$ cat src/rtl/vga_rect_fill.sv
// vga_rect_fill
// -------------
// Solid-rectangle fill engine feeding a 640x480 RGB444 framebuffer.
// A command (x, y, w, h, colour) is accepted over a valid/ready handshake,
// clipped to the visible area, and then written out as one framebuffer
// write per clock in raster order (left-to-right, top-to-bottom).
//
// Ports:
//   clk        pixel/system clock, shared with the framebuffer
//   rst        asynchronous reset, active-high
//   cmd_valid  command present
//   cmd_ready  engine can accept a command (high only while idle)
//   cmd_x      left column of the rectangle
//   cmd_y      top row of the rectangle
//   cmd_w      width in pixels
//   cmd_h      height in lines
//   cmd_color  fill colour, {r,g,b} nibbles
//   busy       command being set up or filled
//   done       one-cycle pulse when a command completes
//   fb_we      framebuffer write enable
//   fb_addr    framebuffer write address (row-major, pitch H_VISIBLE)
//   fb_data    framebuffer write data
module vga_rect_fill #(
    parameter int H_VISIBLE = 640,
    parameter int V_VISIBLE = 480
) (
    input  logic        clk,
    input  logic        rst,
    input  logic        cmd_valid,
    output logic        cmd_ready,
    input  logic [9:0]  cmd_x,
    input  logic [9:0]  cmd_y,
    input  logic [9:0]  cmd_w,
    input  logic [9:0]  cmd_h,
    input  logic [11:0] cmd_color,
    output logic        busy,
    output logic        done,
    output logic        fb_we,
    output logic [18:0] fb_addr,
    output logic [11:0] fb_data
);

    localparam logic [10:0] H_LIM   = 11'(H_VISIBLE);
    localparam logic [10:0] V_LIM   = 11'(V_VISIBLE);
    localparam logic [18:0] H_PITCH = 19'(H_VISIBLE);

    typedef enum logic [1:0] {
        IDLE,
        SETUP,
        FILL,
        DONE
    } state_t;

    state_t state;
    state_t state_next;

    // Latched command and clipped extents
    logic [9:0]  x_q;
    logic [9:0]  y_q;
    logic [11:0] color_q;
    logic [10:0] cw_q;
    logic [10:0] ch_q;

    // Fill position counters and the address of the current row's column 0
    logic [9:0]  col;
    logic [9:0]  row;
    logic [18:0] row_base;

    logic        accept;
    logic [10:0] x_ext;
    logic [10:0] y_ext;
    logic [10:0] w_ext;
    logic [10:0] h_ext;
    logic [10:0] h_room;
    logic [10:0] v_room;
    logic [10:0] cw_clip;
    logic [10:0] ch_clip;
    logic        empty;
    logic        last_col;
    logic        last_row;
    logic [18:0] x_off;
    logic [18:0] row_start;
    logic [18:0] next_row_base;

    assign accept = cmd_valid && (state == IDLE);

    // Clipping in 11 bits so that 640-x and the comparisons never wrap.
    // A rectangle starting off-screen collapses to zero size; otherwise the
    // extent is limited to the room left before the right/bottom edge.
    assign x_ext  = {1'b0, cmd_x};
    assign y_ext  = {1'b0, cmd_y};
    assign w_ext  = {1'b0, cmd_w};
    assign h_ext  = {1'b0, cmd_h};
    assign h_room = H_LIM - x_ext;
    assign v_room = V_LIM - y_ext;

    always_comb begin
        cw_clip = 11'd0;
        ch_clip = 11'd0;
        if (x_ext < H_LIM) begin
            cw_clip = (w_ext < h_room) ? w_ext : h_room;
        end
        if (y_ext < V_LIM) begin
            ch_clip = (h_ext < v_room) ? h_ext : v_room;
        end
    end

    assign empty    = (cw_q == 11'd0) || (ch_q == 11'd0);
    assign last_col = ({1'b0, col} == (cw_q - 11'd1));
    assign last_row = ({1'b0, row} == (ch_q - 11'd1));

    // The only multiply: start-of-row address for the first line, used in
    // SETUP. Every later address is produced by incrementing.
    assign x_off         = {9'd0, x_q};
    assign row_start     = 19'(y_q) * H_PITCH;
    assign next_row_base = row_base + H_PITCH;

    // State register
    always_ff @(posedge clk or posedge rst) begin
        if (rst) begin
            state <= IDLE;
        end else begin
            state <= state_next;
        end
    end

    // Next-state logic; SETUP and DONE each last exactly one cycle
    always_comb begin
        state_next = state;
        case (state)
            IDLE: begin
                if (accept) begin
                    state_next = SETUP;
                end
            end
            SETUP: begin
                state_next = empty ? DONE : FILL;
            end
            FILL: begin
                if (last_col && last_row) begin
                    state_next = DONE;
                end
            end
            DONE: begin
                state_next = IDLE;
            end
            default: begin
                state_next = IDLE;
            end
        endcase
    end

    // Status outputs are straight decodes of the state register
    assign cmd_ready = (state == IDLE);
    assign busy      = (state == SETUP) || (state == FILL);
    assign done      = (state == DONE);

    // Command latch. The clipped extents are captured at accept so the
    // fill loop only ever compares against small registered values.
    always_ff @(posedge clk or posedge rst) begin
        if (rst) begin
            x_q     <= 10'd0;
            y_q     <= 10'd0;
            color_q <= 12'd0;
            cw_q    <= 11'd0;
            ch_q    <= 11'd0;
        end else if (accept) begin
            x_q     <= cmd_x;
            y_q     <= cmd_y;
            color_q <= cmd_color;
            cw_q    <= cw_clip;
            ch_q    <= ch_clip;
        end
    end

    // Fill datapath. The framebuffer outputs are registered; the first
    // write is loaded on the SETUP edge so it appears in the first FILL
    // cycle. Within a row the address simply increments; at the end of a
    // row it jumps to the next row base plus x. fb_addr/fb_data are left
    // untouched whenever no write is issued, so they hold their last value.
    always_ff @(posedge clk or posedge rst) begin
        if (rst) begin
            col      <= 10'd0;
            row      <= 10'd0;
            row_base <= 19'd0;
            fb_we    <= 1'b0;
            fb_addr  <= 19'd0;
            fb_data  <= 12'd0;
        end else begin
            case (state)
                SETUP: begin
                    col      <= 10'd0;
                    row      <= 10'd0;
                    row_base <= row_start;
                    if (!empty) begin
                        fb_we   <= 1'b1;
                        fb_addr <= row_start + x_off;
                        fb_data <= color_q;
                    end
                end
                FILL: begin
                    if (last_col) begin
                        col <= 10'd0;
                        if (last_row) begin
                            fb_we <= 1'b0;
                        end else begin
                            row      <= row + 10'd1;
                            row_base <= next_row_base;
                            fb_addr  <= next_row_base + x_off;
                        end
                    end else begin
                        col     <= col + 10'd1;
                        fb_addr <= fb_addr + 19'd1;
                    end
                end
                default: begin
                    fb_we <= 1'b0;
                end
            endcase
        end
    end

endmodule

$ cat config.mk
export PLATFORM = asap7
export DESIGN_NAME = vga_rect_fill
export DESIGN_NICKNAME = d
export VERILOG_FILES = /design/src/rtl/vga_rect_fill.sv
export SDC_FILE = /design/constraint.sdc
export NUM_CORES = 1
export LEC_CHECK = 0
export BUFFER_PORTS_ARGS = -buffer_cell BUFx2_ASAP7_75t_R
export CELL_PAD_IN_SITES_DETAIL_PLACEMENT = 0
export CELL_PAD_IN_SITES_GLOBAL_PLACEMENT = 1
export CORE_ASPECT_RATIO = 0.8
export CORE_UTILIZATION = 53
export CORNER = TC
export DETAILED_ROUTE_END_ITERATION = 16
export PLACE_DENSITY = 0.89
export SLEW_MARGIN = 20
export SYNTH_ARGS = -nofsm -noshare
export SYNTH_HDL_FRONTEND = slang
export SYNTH_SLANG_ARGS = --single-unit
export TNS_END_PERCENT = 1
$ cat constraint.sdc
# times in ps, capacitances in fF
create_clock -name clk -period 950 [get_ports clk]
set_input_delay 47.5 -clock clk [delete_from_list [all_inputs] [get_ports clk]]
set_output_delay 47.5 -clock clk [all_outputs]
set_load 5 [all_outputs]
# Word-level counts from Yosys, hierarchy flattened
# Cells that the tools add are included.
dict set report classes {
  add_sub_neg 10
  n_mul 1
  n_div 0
  magnitude_cmp 4
  n_eq_ne 12
  shift 0
  mux 24
  n_bitwise 1
  reduce_logical 13
}
# operator count
set op_table {}
lappend op_table {{19-bit 2-to-1 mux} 5}
lappend op_table {{19-bit case mux with 2 select lines} 2}
lappend op_table {{11-bit 2-to-1 mux} 4}
lappend op_table {{10-bit case mux with 2 select lines} 2}
lappend op_table {{19-bit by 10-bit adder with 19-bit output} 2}
lappend op_table {{10-bit 2-to-1 mux} 3}
lappend op_table {{10-bit by 11-bit == test with 1-bit output} 2}
lappend op_table {{11-bit zero test} 2}
lappend op_table {{10-bit by 11-bit < comparator with 1-bit output} 2}
lappend op_table {{11-bit by 1-bit subtractor with 11-bit output (second input constant)} 2}
lappend op_table {{10-bit by 1-bit adder with 10-bit output (second input constant)} 2}
lappend op_table {{19-bit by 1-bit adder with 19-bit output (second input constant)} 1}
lappend op_table {{19-bit by 10-bit adder with 19-bit output (second input constant)} 1}
lappend op_table {{10-bit by 3-bit multiplier with 12-bit output (second input constant)} 1}
lappend op_table {{10-bit by 10-bit subtractor with 11-bit output (first input constant)} 1}
lappend op_table {{9-bit by 10-bit subtractor with 11-bit output (first input constant)} 1}
lappend op_table {{10-bit < comparator (second input constant)} 1}
lappend op_table {{10-bit by 9-bit < comparator with 1-bit output (second input constant)} 1}
lappend op_table {{2-bit inequality test (second input constant)} 5}
lappend op_table {{3-bit AND reduction} 3}
lappend op_table {{2-bit case mux with 4 select lines} 1}
lappend op_table {{2-bit == test (second input constant)} 2}
lappend op_table {{1-bit 2-to-1 mux} 4}
lappend op_table {{2-bit 2-to-1 mux} 2}
lappend op_table {{other kinds (10)} 13}
dict set report word_totals {
  ff_bits 127
  latch_bits 0
  ram_bits 0
  rom_bits 0
  in_bits 55
  output_inout_bits 35
  wordCells 77
  memories 0
}

# Logic depth before layout (Yosys ltp)
# Gate-level depths: netlist (run 1).
dict set report logic_depth {
  word_depth 5
  depth_mapped 14
}

# Worst setup path after synthesis (run 1)
# OpenSTA, ideal clock, no wires.
dict set report synth_timing {
  path_type {flip-flop to flip-flop}
  start {reg y_q[4]}
  end {reg fb_addr[18]}
  arrival_time_ps 475.1
  required_time_ps 921.9
  slack_ps 446.8
  path_stages_with_launch 11
  path_buffers 1
  path_cell_list {DFFASRHQNx1 > BUFx2 > NOR2x1 > FAx1 > OR2x2 > OAI22x1 > FAx1 > OR5x1 > OA211x2 > OR3x1 > AOI221x1}
}
dict set report synth_via {
  elab_chain_cells 4
}
# element line
set synth_lines {}
lappend synth_lines {{start, declared} 59} ;# logic [9:0] y_q;
lappend synth_lines {{start signal, assigned} 169} ;# y_q <= cmd_y;
lappend synth_lines {{10-bit by 3-bit multiplier with 12-bit output} 115} ;# assign row_start = 19'(y_q) * H_PITCH;
lappend synth_lines {{19-bit by 10-bit adder with 19-bit output} 197} ;# fb_addr <= row_start + x_off;
lappend synth_lines {{19-bit 2-to-1 mux} 195} ;# if (!empty) begin
lappend synth_lines {{19-bit case mux with 2 select lines} 190} ;# case (state)
lappend synth_lines {{end signal, assigned} 197}
lappend synth_lines {{end signal, assigned} 209} ;# fb_addr <= next_row_base + x_off;
lappend synth_lines {{end signal, assigned} 213} ;# fb_addr <= fb_addr + 19'd1;
lappend synth_lines {{end, declared} 39} ;# output logic [18:0] fb_addr,
# Every way passes these cells. The select of a mux whose other input is x is not followed.
# A chain may end at the register's enable or synchronous reset.

# Final worst setup path (run 1)
# Same ends and word-level chain as after synthesis.

==> results of run 1 <==
## stage by stage
stage | total power, uW | setup slack (ps)
finish | 1280 | 369
CTS | 1280 | 362
global placement | 1090 | 388
floorplan | 1010 | 447
global route | 1330 | 333
detailed placement | 1100 | 365
## kinds of logic after synthesis
| group | Yosys count | share of synthesized area [%] |
|---|---|---|
| AOI/OAI and AO/OA | 279 | 25.1 |
| xor gates and xnor gates | 84 | 10.5 |
| adders and majority gates | 10 | 1.30 |
| buffers and inverters | 152 | 6.60 |
| DFF | 117 | 34.5 |
| other | 1 | 0.0340 |
| and+or+nand+nor | 309 | 21.9 |
## layout make-up
| cell class | count | share of cell area [%] |
|---|---|---|
| inverters | 98 | 2.89 |
| multi-input cells | 682 | 50.5 |
| tie cells | 117 | 3.41 |
| clock buffers | 17 | 2.25 |
| flip-flops and latches | 117 | 29.6 |
| repair buffers | 141 | 6.89 |
| clock inverters | 15 | 2.53 |
| well taps | 102 | 1.98 |
## worst reg2reg max path, stage by stage, from the launching register on
cell	delay [ps]
DFFASRHQNx1	98
NOR2x1	39
FAx1	104
OR2x2	42
OAI22x1	26
FAx1	95
OR5x1	68
OA211x2	39
OR3x1	32
AOI221x1	15
## metal layers
metal	global-route usage (%)	vias to the layer above	share of wire, %
M7	0	-	0
M4	3.20	51	9.9
M3	18.7	521	45
M1	-	3626	-
M2	26.8	5239	43
M5	1.87	0	1.7
M6	0	0	0
## cells in the mapped netlist, types with 2 or more instances
master,number,area [um^2]
AO221x1,20,2.92
OR4x1,16,1.63
OR5x1,8,0.933
BUFx2,47,3.43
INVx1,97,4.24
OA21x2,82,8.37
XOR2x2,28,4.49
OA31x2,3,0.656
NOR3x1,6,0.962
OR3x1,37,3.24
AO32x1,11,1.28
OAI22x1,11,1.60
XNOR2x2,56,8.98
NOR2x1,44,3.85
AO221x2,4,0.642
AOI21x1,21,2.45
AO22x1,4,0.525
AND5x1,3,0.350
AND2x2,36,3.15
FAx1,5,1.02
OA22x2,4,0.583
BUFx6f,2,0.292
DFFASRHQNx1,117,44.4
OAI21x1,22,2.57
BUFx3,4,0.350
AND4x1,11,1.12
OR2x2,35,3.06
OA211x2,17,1.98
OA222x2,4,0.700
AOI221x1,2,0.408
NAND2x1,74,6.47
AOI211x1,6,1.05
AO21x1,61,5.34
MAJx2,5,0.656
AOI22x1,3,0.437
AND3x1,39,3.41
## state kept, by name, indices dropped and copies added, names as in the netlist
signal,cells
row,10
fb_we,1
y_q,10
col,10
fb_data,12
row_base,12
ch_q,9
state,2
cw_q,10
color_q,12
x_q,10
fb_addr,19
## power by group through the flow
stage / Clock (uW) / Combinational (uW) / Sequential, uW
global placement: 0 / 776 / 318
CTS: 176 / 786 / 315
finish: 174 / 787 / 316
floorplan: 0 / 719 / 289
detailed placement: 0 / 782 / 319
global route: 181 / 823 / 321
## path summary, 6_finish.rpt
path	from	end	slack [ps]	depth (start not counted)
max in group asynchronous	rst	ch_q[2]$_DFFE_PP0P_	771	3
setup / recovery	y_q[4]$_DFFE_PP0P_	fb_addr[18]$_DFFE_PP0P_	369	9
min in group clk	cmd_h[7]	ch_q[7]$_DFFE_PP0P_	4	3
hold / removal	rst	fb_data[9]$_DFFE_PP0P_	4	2
setup reg to reg	y_q[4]$_DFFE_PP0P_	fb_addr[18]$_DFFE_PP0P_	369	9
hold reg to reg	fb_addr[16]$_DFFE_PP0P_	fb_addr[16]$_DFFE_PP0P_	62	1
==> impl_results.md, run 1 <==
* Status: completed
* Top cell by count, worst path: FAx1
* Critical Path AT at 644 ps
* Tmin final at 581 ps
* Crit-path cells: NOR2x1, FAx1, OR2x2, OAI22x1, FAx1, OR5x1, OA211x2, OR3x1, AOI221x1
* DP Cell Count at 1208
* Critical path type: flop to flop
* Ant diodes at 0
* Wl on M2 at 1120 um
* Routed len/inst at ~2 um
* Startpoint class of the critical path: flop
* Hold slack final at 3.58 ps
* Die area at 309 um^2
* Multi-input gate area at roughly 76 um^2
* Final WL at 2590 um
* Finished Cell Area at 150 um^2
* Post-route insts no fill at 1289
* Critical-path top delay cell: FAx1
* CTS tree: built
* Top_reg_cell synth: DFFASRHQNx1
* Combinational power share at 61.6%
* DRT Pass-1 Iters at 4
* Placed Area at ~140 um^2
* Critical path required time at 1013 ps
* Flop pwr share at 24.7%
* Asr flop ratio synth at 100%
* Clock Sinks at 117
* Post-DP HPWL at 1910 um
* Area growth, synth to finish at 16.6%
* # DRC at 0
* Most common cell after layout, fill and taps aside: BUFx2
* Cells after Synth at approximately 950
* Worst vdd ir at 2.82 mV
* Final Cycle Share at 61.1%
* Clock Skews at 5.67 ps
* Largest net degree at the start of global routing at 69
* Fraction of the yosys area taken by sequential cells at 34.5%
* Initial core utilization at 53.8%
* Iter 0 DRT Violations at 345
* Cell leakage power at 0.103 uW
* Remaining Overflow, GRT at 0
* Fill cell count at 1295
* Worst-Skew Late Latency at approximately 85 ps
* CTS root buffer: BUFx4
* WL M3 at 1170 um
* Chip Height at 15.9 um
* CP bufs+invs at 0
* Clock slew at reported path FFs at 19 ps
* DIE WIDTH at 19.4 um
* Antenna-violating nets left at 0
* Crit-path max FO at 11
* Synth cell types at 43
* Tightest Hold Check Type: input port to asynchronous set/reset pin
* Share of layout cells above drive strength 1 at a little under two fifths
* Port Buffers at between 80 and 90
* TritonCTS Buffers at 17
* Slew HR at 31.6%
* M4 wire len at between 200 and 300 um
* Final setup violation count at 0
* Power per cell area at 8520 nW/um^2
* CTS H-tree lvls at 4
* First-pass GRT wire length at 4160 um
* Reg area at 44.4 um^2
* Max Root-Sink Buffers at 2
* Routability Congestion at 0.578
* Post-Syn Area at between 100 and 150 um^2
* Net Sw Frac at 44.0%
* Overall routing resource usage at 10.3%
* Synthesized flop and latch total at approximately 120
* Row count at 51
* Slew Limit Fails at 0
* Internal power at 716 uW
* Fmax at 1720 MHz
* Worst setup EP type: flop
* Worst Tran Pin Value at 219 ps
* Synthesis Warnings at 1
* RSZ-0062 raised after global routing: false
* Max incr delay on CP at 104 ps
* Final TNS setup at 0 ps
* Placeable Area at 239 um^2
* Post-CTS Hold Buffers at between 40 and 50
* Most frequent cells in the layout: BUFx2 (138), DFFASRHQNx1 (117), TIEHIx1 (117)
* Syn Area/Cell at between 0.1 and 0.15 um^2
* Maxcap violations at 0
* Hold Fails Final Rpt at 0
* Num ports at 90
* Final Core Density at around 63%
* Clk pwr share at 13.6%
* DR vias/cell at 7.32
* # nets final at 1234
* Sw Pwr at 562 uW
* CP top delay family: adder cells
* CTS resizes at 0
* # Post-CTS Setup Buffers at 0
* Routed vias at 9437
* Vias in the first global route at 8363
Note: power is estimated with default switching activity, not from simulation.
==> run 2: changes to the inputs <==
- ABC_AREA: default -> 1
- CORE_UTILIZATION: 53 -> 44
- PLACE_DENSITY: 0.89 -> 0.79
- clock period: 950 -> 465 ps (I/O delays scaled with it)
==> run 2 against run 1 <==
  * Synthesized area grew 12%
  * Sequential cell count is the same
  * Combinational power grew 140%
  * Critical path type unchanged
  * Utilization shrank 8.4 points
  * Critical path depth grew 4
  * Clock-buffer cell count grew 1
==> impl_results.md, run 2 <==
* Status: completed
* Worst setup EP type: flop
* Power per cell area at approximately 16000 nW/um^2
* CTS H-tree lvls at 4
* Clock Skews at 5.41 ps
* Num ports at 90
* Synth cell types at 36
* Syn Area/Cell at 0.130 um^2
* Final Core Density at 54.4%
* Most flops, register: fb_addr
* Hold Fails Final Rpt at 0
* DP Cell Count at 1405
* Share of layout cells above drive strength 1 at 34.3%
* Ant diodes at 0
* # nets final at 1525
* Asr flop ratio synth at between 90% and 100%
* Critical path required time at 541 ps
* Worst-Skew Late Latency at 85 ps
* Critical Path AT at 523 ps
* DR vias/cell at 6.48
* Vias in the first global route at approximately 10k
* CTS tree: built
* Clock slew at reported path FFs at 16 ps
* Remaining Overflow, GRT at 0
* Largest net degree at the start of global routing at 62
* Top_reg_cell synth: DFFASRHQNx1
* Total power at 2820 uW
* Critical path type: flop to flop
* Port Buffers at 89
* Crit-path max FO at 21
* Max Root-Sink Buffers at 2
* Most frequent cells in the layout: BUFx2 (246), INVx1 (146), NOR2x1 (135)
* Worst Tran Pin Value at between 200 and 250 ps
* Initial core utilization at 44.7%
* DRT Pass-1 Iters at 4
* Placed Area at 157 um^2
* Routability Congestion at roughly 0.58
* Chip Height at 18.1 um
* Slew Limit Fails at 0
* Area growth, synth to finish at 21.7%
* Placeable Area at 321 um^2
* Final Cycle Share at 96.3%
* Worst vdd ir at ~4.7 mV
* Row count at between 50 and 60
* Top cells by count, synth: INVx1 (148), NOR2x1 (136), DFFASRHQNx1 (117), OAI21x1 (117), NAND2x1 (101)
* Die area at roughly 400 um^2
* Cells after Synth at between 1k and 1.5k
* Final WL at 2860 um
* Most common cell after layout, fill and taps aside: BUFx2
* Routed vias at 10.3k
* DIE WIDTH at 22.2 um
* Cell leakage power at 0.123 uW
* Synthesized flop and latch total at 117
* Finished Cell Area at 175 um^2
* Startpoint class of the critical path: flop
* Slew HR at 31.4%
* M4 wire len at 171 um
* # DRC at 0
* Fraction of the yosys area taken by sequential cells at 30.9%
* Tightest Hold Check Type: input port to asynchronous set/reset pin
* Overall routing resource usage at 9.02%
* Synthesis Warnings at 1
* Synth top area cells: DFFASRHQNx1 (31%), XOR2x2 (10%), OAI21x1 (9.5%)
* Fmax at 2230 MHz
* RSZ-0062 raised after global routing: true
* WL M3 at roughly 1400 um
* Routed len/inst at 1.79 um
* Most common cell in the netlist: INVx1
* Final setup violation count at 0
* Maxcap violations at 0
* Wl on M2 at 1190 um
* Iter 0 DRT Violations at 169
* Post-synth top area share at 30.9%
* Tmin final at approximately 450 ps
* Post-Syn Area at 143 um^2
* TritonCTS Buffers at 17
* Leading area contributor after synthesis: DFFASRHQNx1
* Max Used Layer: M5
* Antenna-violating nets left at 0
* First-pass GRT wire length at 4720 um
* Post-route insts no fill at ~1.6k
* Largest register FFs at 19
* Clock Sinks at 117
* Post-DP HPWL at 2170 um
* CTS root buffer: BUFx4
## run 2: changes by cell type in the layout (fill, tap and decap cells not counted), sizes merged, moves of 31 or more
cell   before  now
XOR2       28   94
OAI21      22  117
NAND2      74  119
OR2        35    2
OA21       82   14
NOR2       44  141
AOI21      21   52
NAND3       0   33
INV       104  159
XNOR2      56    7
BUF       158  292
## run 2: cell families after synthesis
family / synth area share [%]
fa+ha+maj: 1.08
xor+xnor: 11.3
flops: 30.9
buf+inv: 7.57
compound gates: 21.9
other cells: 0.0305
simple gates: 27.2
## run 2: final timing paths
check / from / slack, ps / cells after the start / end
setup / recovery: cw_q[1]$_DFFE_PP0P_ / 17 / 13 / fb_addr[0]$_DFFE_PP0P_
hold / removal: rst / 5 / 4 / fb_data[0]$_DFFE_PP0P_
setup reg to reg: cw_q[1]$_DFFE_PP0P_ / 17 / 13 / fb_addr[0]$_DFFE_PP0P_
hold reg to reg: col[6]$_DFFE_PP0P_ / 58 / 1 / col[6]$_DFFE_PP0P_
max in group asynchronous: rst / 312 / 5 / x_q[3]$_DFFE_PP0P_
min in group clk: cmd_x[8] / 5 / 4 / x_q[8]$_DFFE_PP0P_
## run 2: critical path, stage by stage (launching register included)
cell,delay [ps]
DFFASRHQNx1,85
NAND2x2,30
NOR2x2,24
NAND3x2,27
NOR2x1,24
NAND2x1,22
NAND2x1,14
XOR2x2,37
NOR2x2,15
NAND3x1,23
AOI21x1,15
BUFx3,49
NAND3x1,36
OAI21x1,16
## run 2: area by class of cell
| class | instances | area (um^2) |
|---|---|---|
| clock inverter | 14 | 2.29 |
| clock buffer | 18 | 3.54 |
| tie | 117 | 5.12 |
| tap | 118 | 3.44 |
| sequential | 117 | 44.4 |
| timing repair buffer | 274 | 21.0 |
| fill | 1763 | 146 |
| inverter | 149 | 6.58 |
| multi-input combinational | 789 | 88.2 |
## run 2: per-layer routing
| metal | vias up | global-route usage (%) |
|---|---|---|
| M7 | - | 0 |
| M6 | 0 | 0 |
| M5 | 0 | 1.77 |
| M4 | 77 | 2.14 |
| M3 | 375 | 18.6 |
| M2 | 5765 | 21.4 |
| M1 | 4120 | - |
## run 2: per-stage QoR
step                      TNS, ps  worst slack [ps]  hold WS [ps]
after floorplan                 0              21.1          30.8
after global placement          0              24.7          48.0
after detailed placement        0              16.9          48.3
after CTS                       0              11.7         0.137
after global routing        -1.35             -1.35         0.850
final                           0              17.4          5.04
## run 2: report_power, final
group | internal (uW) | switching (uW)
clock network | 176 | 156
logic | 828 | 1060
registers | 460 | 147
total | 1460 | 1360
## run 2: timing repair
item | CTS | global route
hold buffers | 155 | 2
endpoints found under the hold margin | 110 | 2
resized for setup | 0 | 1
setup endpoints to repair | 0 | 7
setup buffers | 0 | 2
==> run 3: changes to the inputs <==
- SETUP_SLACK_MARGIN: default -> 40.0
==> run 3 against run 2 <==
  * Hold slack better by 0.59 ps
  * Utilization increased by 0.41 points
  * Largest power group unchanged
  * Largest cell class unchanged
  * Fmax grew 6.3%
  * Clock power is 2% lower
  * Sequential cell count unchanged
  * Wire length increased by 1.3%
  * Non-clock buffer count rose by 25
  * Clock-buffer cell count is the same
  * Combinational power up 4%
  * Clock skew is 0.72 ps higher
  * Cell count is 1.6% higher
==> impl_results.md, run 3 (synthesis gave the netlist of run 2 again) <==
* Port Buffers at 89
* DR vias/cell at 6.43
* Post-DP HPWL at 2130 um
* Slew HR at 25.5%
* DIE WIDTH at 22.2 um
* Worst hold path cell count at 4
* Maxcap violations at 0
* TritonCTS Buffers at 17
* Share of layout cells above drive strength 1 at between 30% and 40%
* Clock Sinks at 117
* First-pass GRT wire length at between 4000 and 5000 um
* Worst-Skew Late Latency at 86 ps
* Tmin final at about 420 ps
* Worst Tran Pin Value at about 240 ps
* Area growth, synth to finish at 22.7%
* Worst setup EP type: flop
* DP Cell Count at roughly 1.4k
* Routed len/inst at 1.79 um
* Routed vias at 10.4k
* Status: completed
* Critical path type: flop to flop
* Total power at 2890 uW
* Placed Area at 156 um^2
* Finished Cell Area at approximately 180 um^2
* Startpoint class of the critical path: flop
* Placeable Area at 321 um^2
* Critical Path AT at 485 ps
* Overall routing resource usage at 9.13%
* Ant diodes at 0
* R2R Path Start: y_q[4]$_DFFE_PP0P_
* Num ports at 90
* Die area at 402 um^2
* Final Cycle Share at 90.5%
* Critical-path top delay cell: DFFASRHQNx1
* Most frequent cells in the layout: BUFx2 (255), INVx1 (142), NOR2x1 (134)
* Hold_sp: cmd_y[0]
* WL M3 at between 1000 and 1500 um
* Largest register FFs at 19
* Chip Height at approximately 18 um
* Final TNS setup at 0 ps
* Remaining Overflow, GRT at 0
* Clock slew at reported path FFs at 16 ps
* # DRC at 0
* Worst vdd ir at approximately 5.5 mV
* R2r setup slk at 44 ps
* Hold Fails Final Rpt at 0
* Max Root-Sink Buffers at 2
* Routability Congestion at around 0.56
* Fmax at 2380 MHz
* Crit-path cells: BUFx3, NOR2x2, FAx1, INVx1, AO32x1, FAx1, INVx1, AND2x2, INVx2, OAI21x1, AOI21x1, NOR2x1, OAI21x1
* Most flops, register: fb_addr
* Most common cell after layout, fill and taps aside: BUFx2
* Power per cell area at 16400 nW/um^2
* Largest net degree at the start of global routing at 71
* CTS root buffer: BUFx4
* Crit Reg-Reg Endpoint: fb_addr[18]$_DFFE_PP0P_
* Crit-path max FO at 5
* Max incr delay on CP at 67 ps
* M4 wire len at 212 um
* Final WL at ~2900 um
* Clock Skews at 6.12 ps
* Critical path required time at 529 ps
* Worst r2r path cells at 13
* Wl on M2 at 1240 um
* Iter 0 DRT Violations at about 220
* Row count at 59
* Antenna-violating nets left at 0
* Slew Limit Fails at 0
* # nets final at 1550
* RSZ-0062 raised after global routing: true
* Cell leakage power at approximately 0.12 uW
* Post-route insts no fill at 1621
* CTS tree: built
* DRT Pass-1 Iters at 4
* Hold EP: y_q[0]$_DFFE_PP0P_
* Initial core utilization at between 40% and 50%
* Vias in the first global route at 9798
* CTS H-tree lvls at 4
* Tightest Hold Check Type: input port to flop
* Final setup violation count at 0
[run 3: per-layer routing]
metal  track usage, %  part of all wire, %
M5               1.95                  2.3
M7                  0                    0
M3               17.4                   47
M6                  0                    0
M2               23.0                   43
M4               2.42                  7.3
[run 3: per-stage QoR]
step | hold slack (ps) | utilization, % | setup WS (ps)
after floorplan | 30.8 | - | 28.3
after global placement | 47.9 | 48.7 | 30.8
after detailed placement | 48.1 | 48.7 | 22.7
after CTS | 0.471 | 54.3 | 36.7
after global routing | 1.18 | 54.8 | 26.0
final | 5.63 | 54.8 | 44.0
[run 3: area by class of cell]
type / count / area, um^2
tap: 118 / 3.44
tie: 117 / 5.12
sequential: 117 / 44.4
multi-input combinational: 789 / 88.3
clock buffer: 18 / 3.44
timing repair buffer: 299 / 22.9
inverter: 149 / 6.63
fill: 1726 / 145
clock inverter: 14 / 1.71
[run 3: worst max-delay path, delay by kind of cell, from the launching register on]
kind	cells	cell delay, ps
simple gates	3	60
buf+inv	4	87
compound gates	4	77
fa+ha+maj	2	107
flops	1	67
[run 3: repair_timing]
action	4_1_cts	5_1_grt
setup buffers	9	13
hold buffers	161	4
pin swaps	3	8
setup endpoints to repair	20	42
gates resized for setup	4	4
endpoints found under the hold margin	98	4
[run 3: worst max-delay path by stage]
stage | from | end | slack [ps] | cells after the start
global placement | y_q[4]$_DFFE_PP0P_ | fb_addr[18]$_DFFE_PP0P_ | 31 | 15
detailed placement | y_q[4]$_DFFE_PP0P_ | fb_addr[18]$_DFFE_PP0P_ | 23 | 14
floorplan | y_q[6]$_DFFE_PP0P_ | fb_addr[18]$_DFFE_PP0P_ | 28 | 16
CTS | y_q[4]$_DFFE_PP0P_ | fb_addr[18]$_DFFE_PP0P_ | 37 | 12
global route | y_q[3]$_DFFE_PP0P_ | fb_addr[18]$_DFFE_PP0P_ | 26 | 15
finish | y_q[4]$_DFFE_PP0P_ | fb_addr[18]$_DFFE_PP0P_ | 44 | 13
[run 3: power by group]
group,internal (uW),switching [uW]
Clock,171,154
Sequential,460,143
Combinational,874,1090
Total,1510,1380
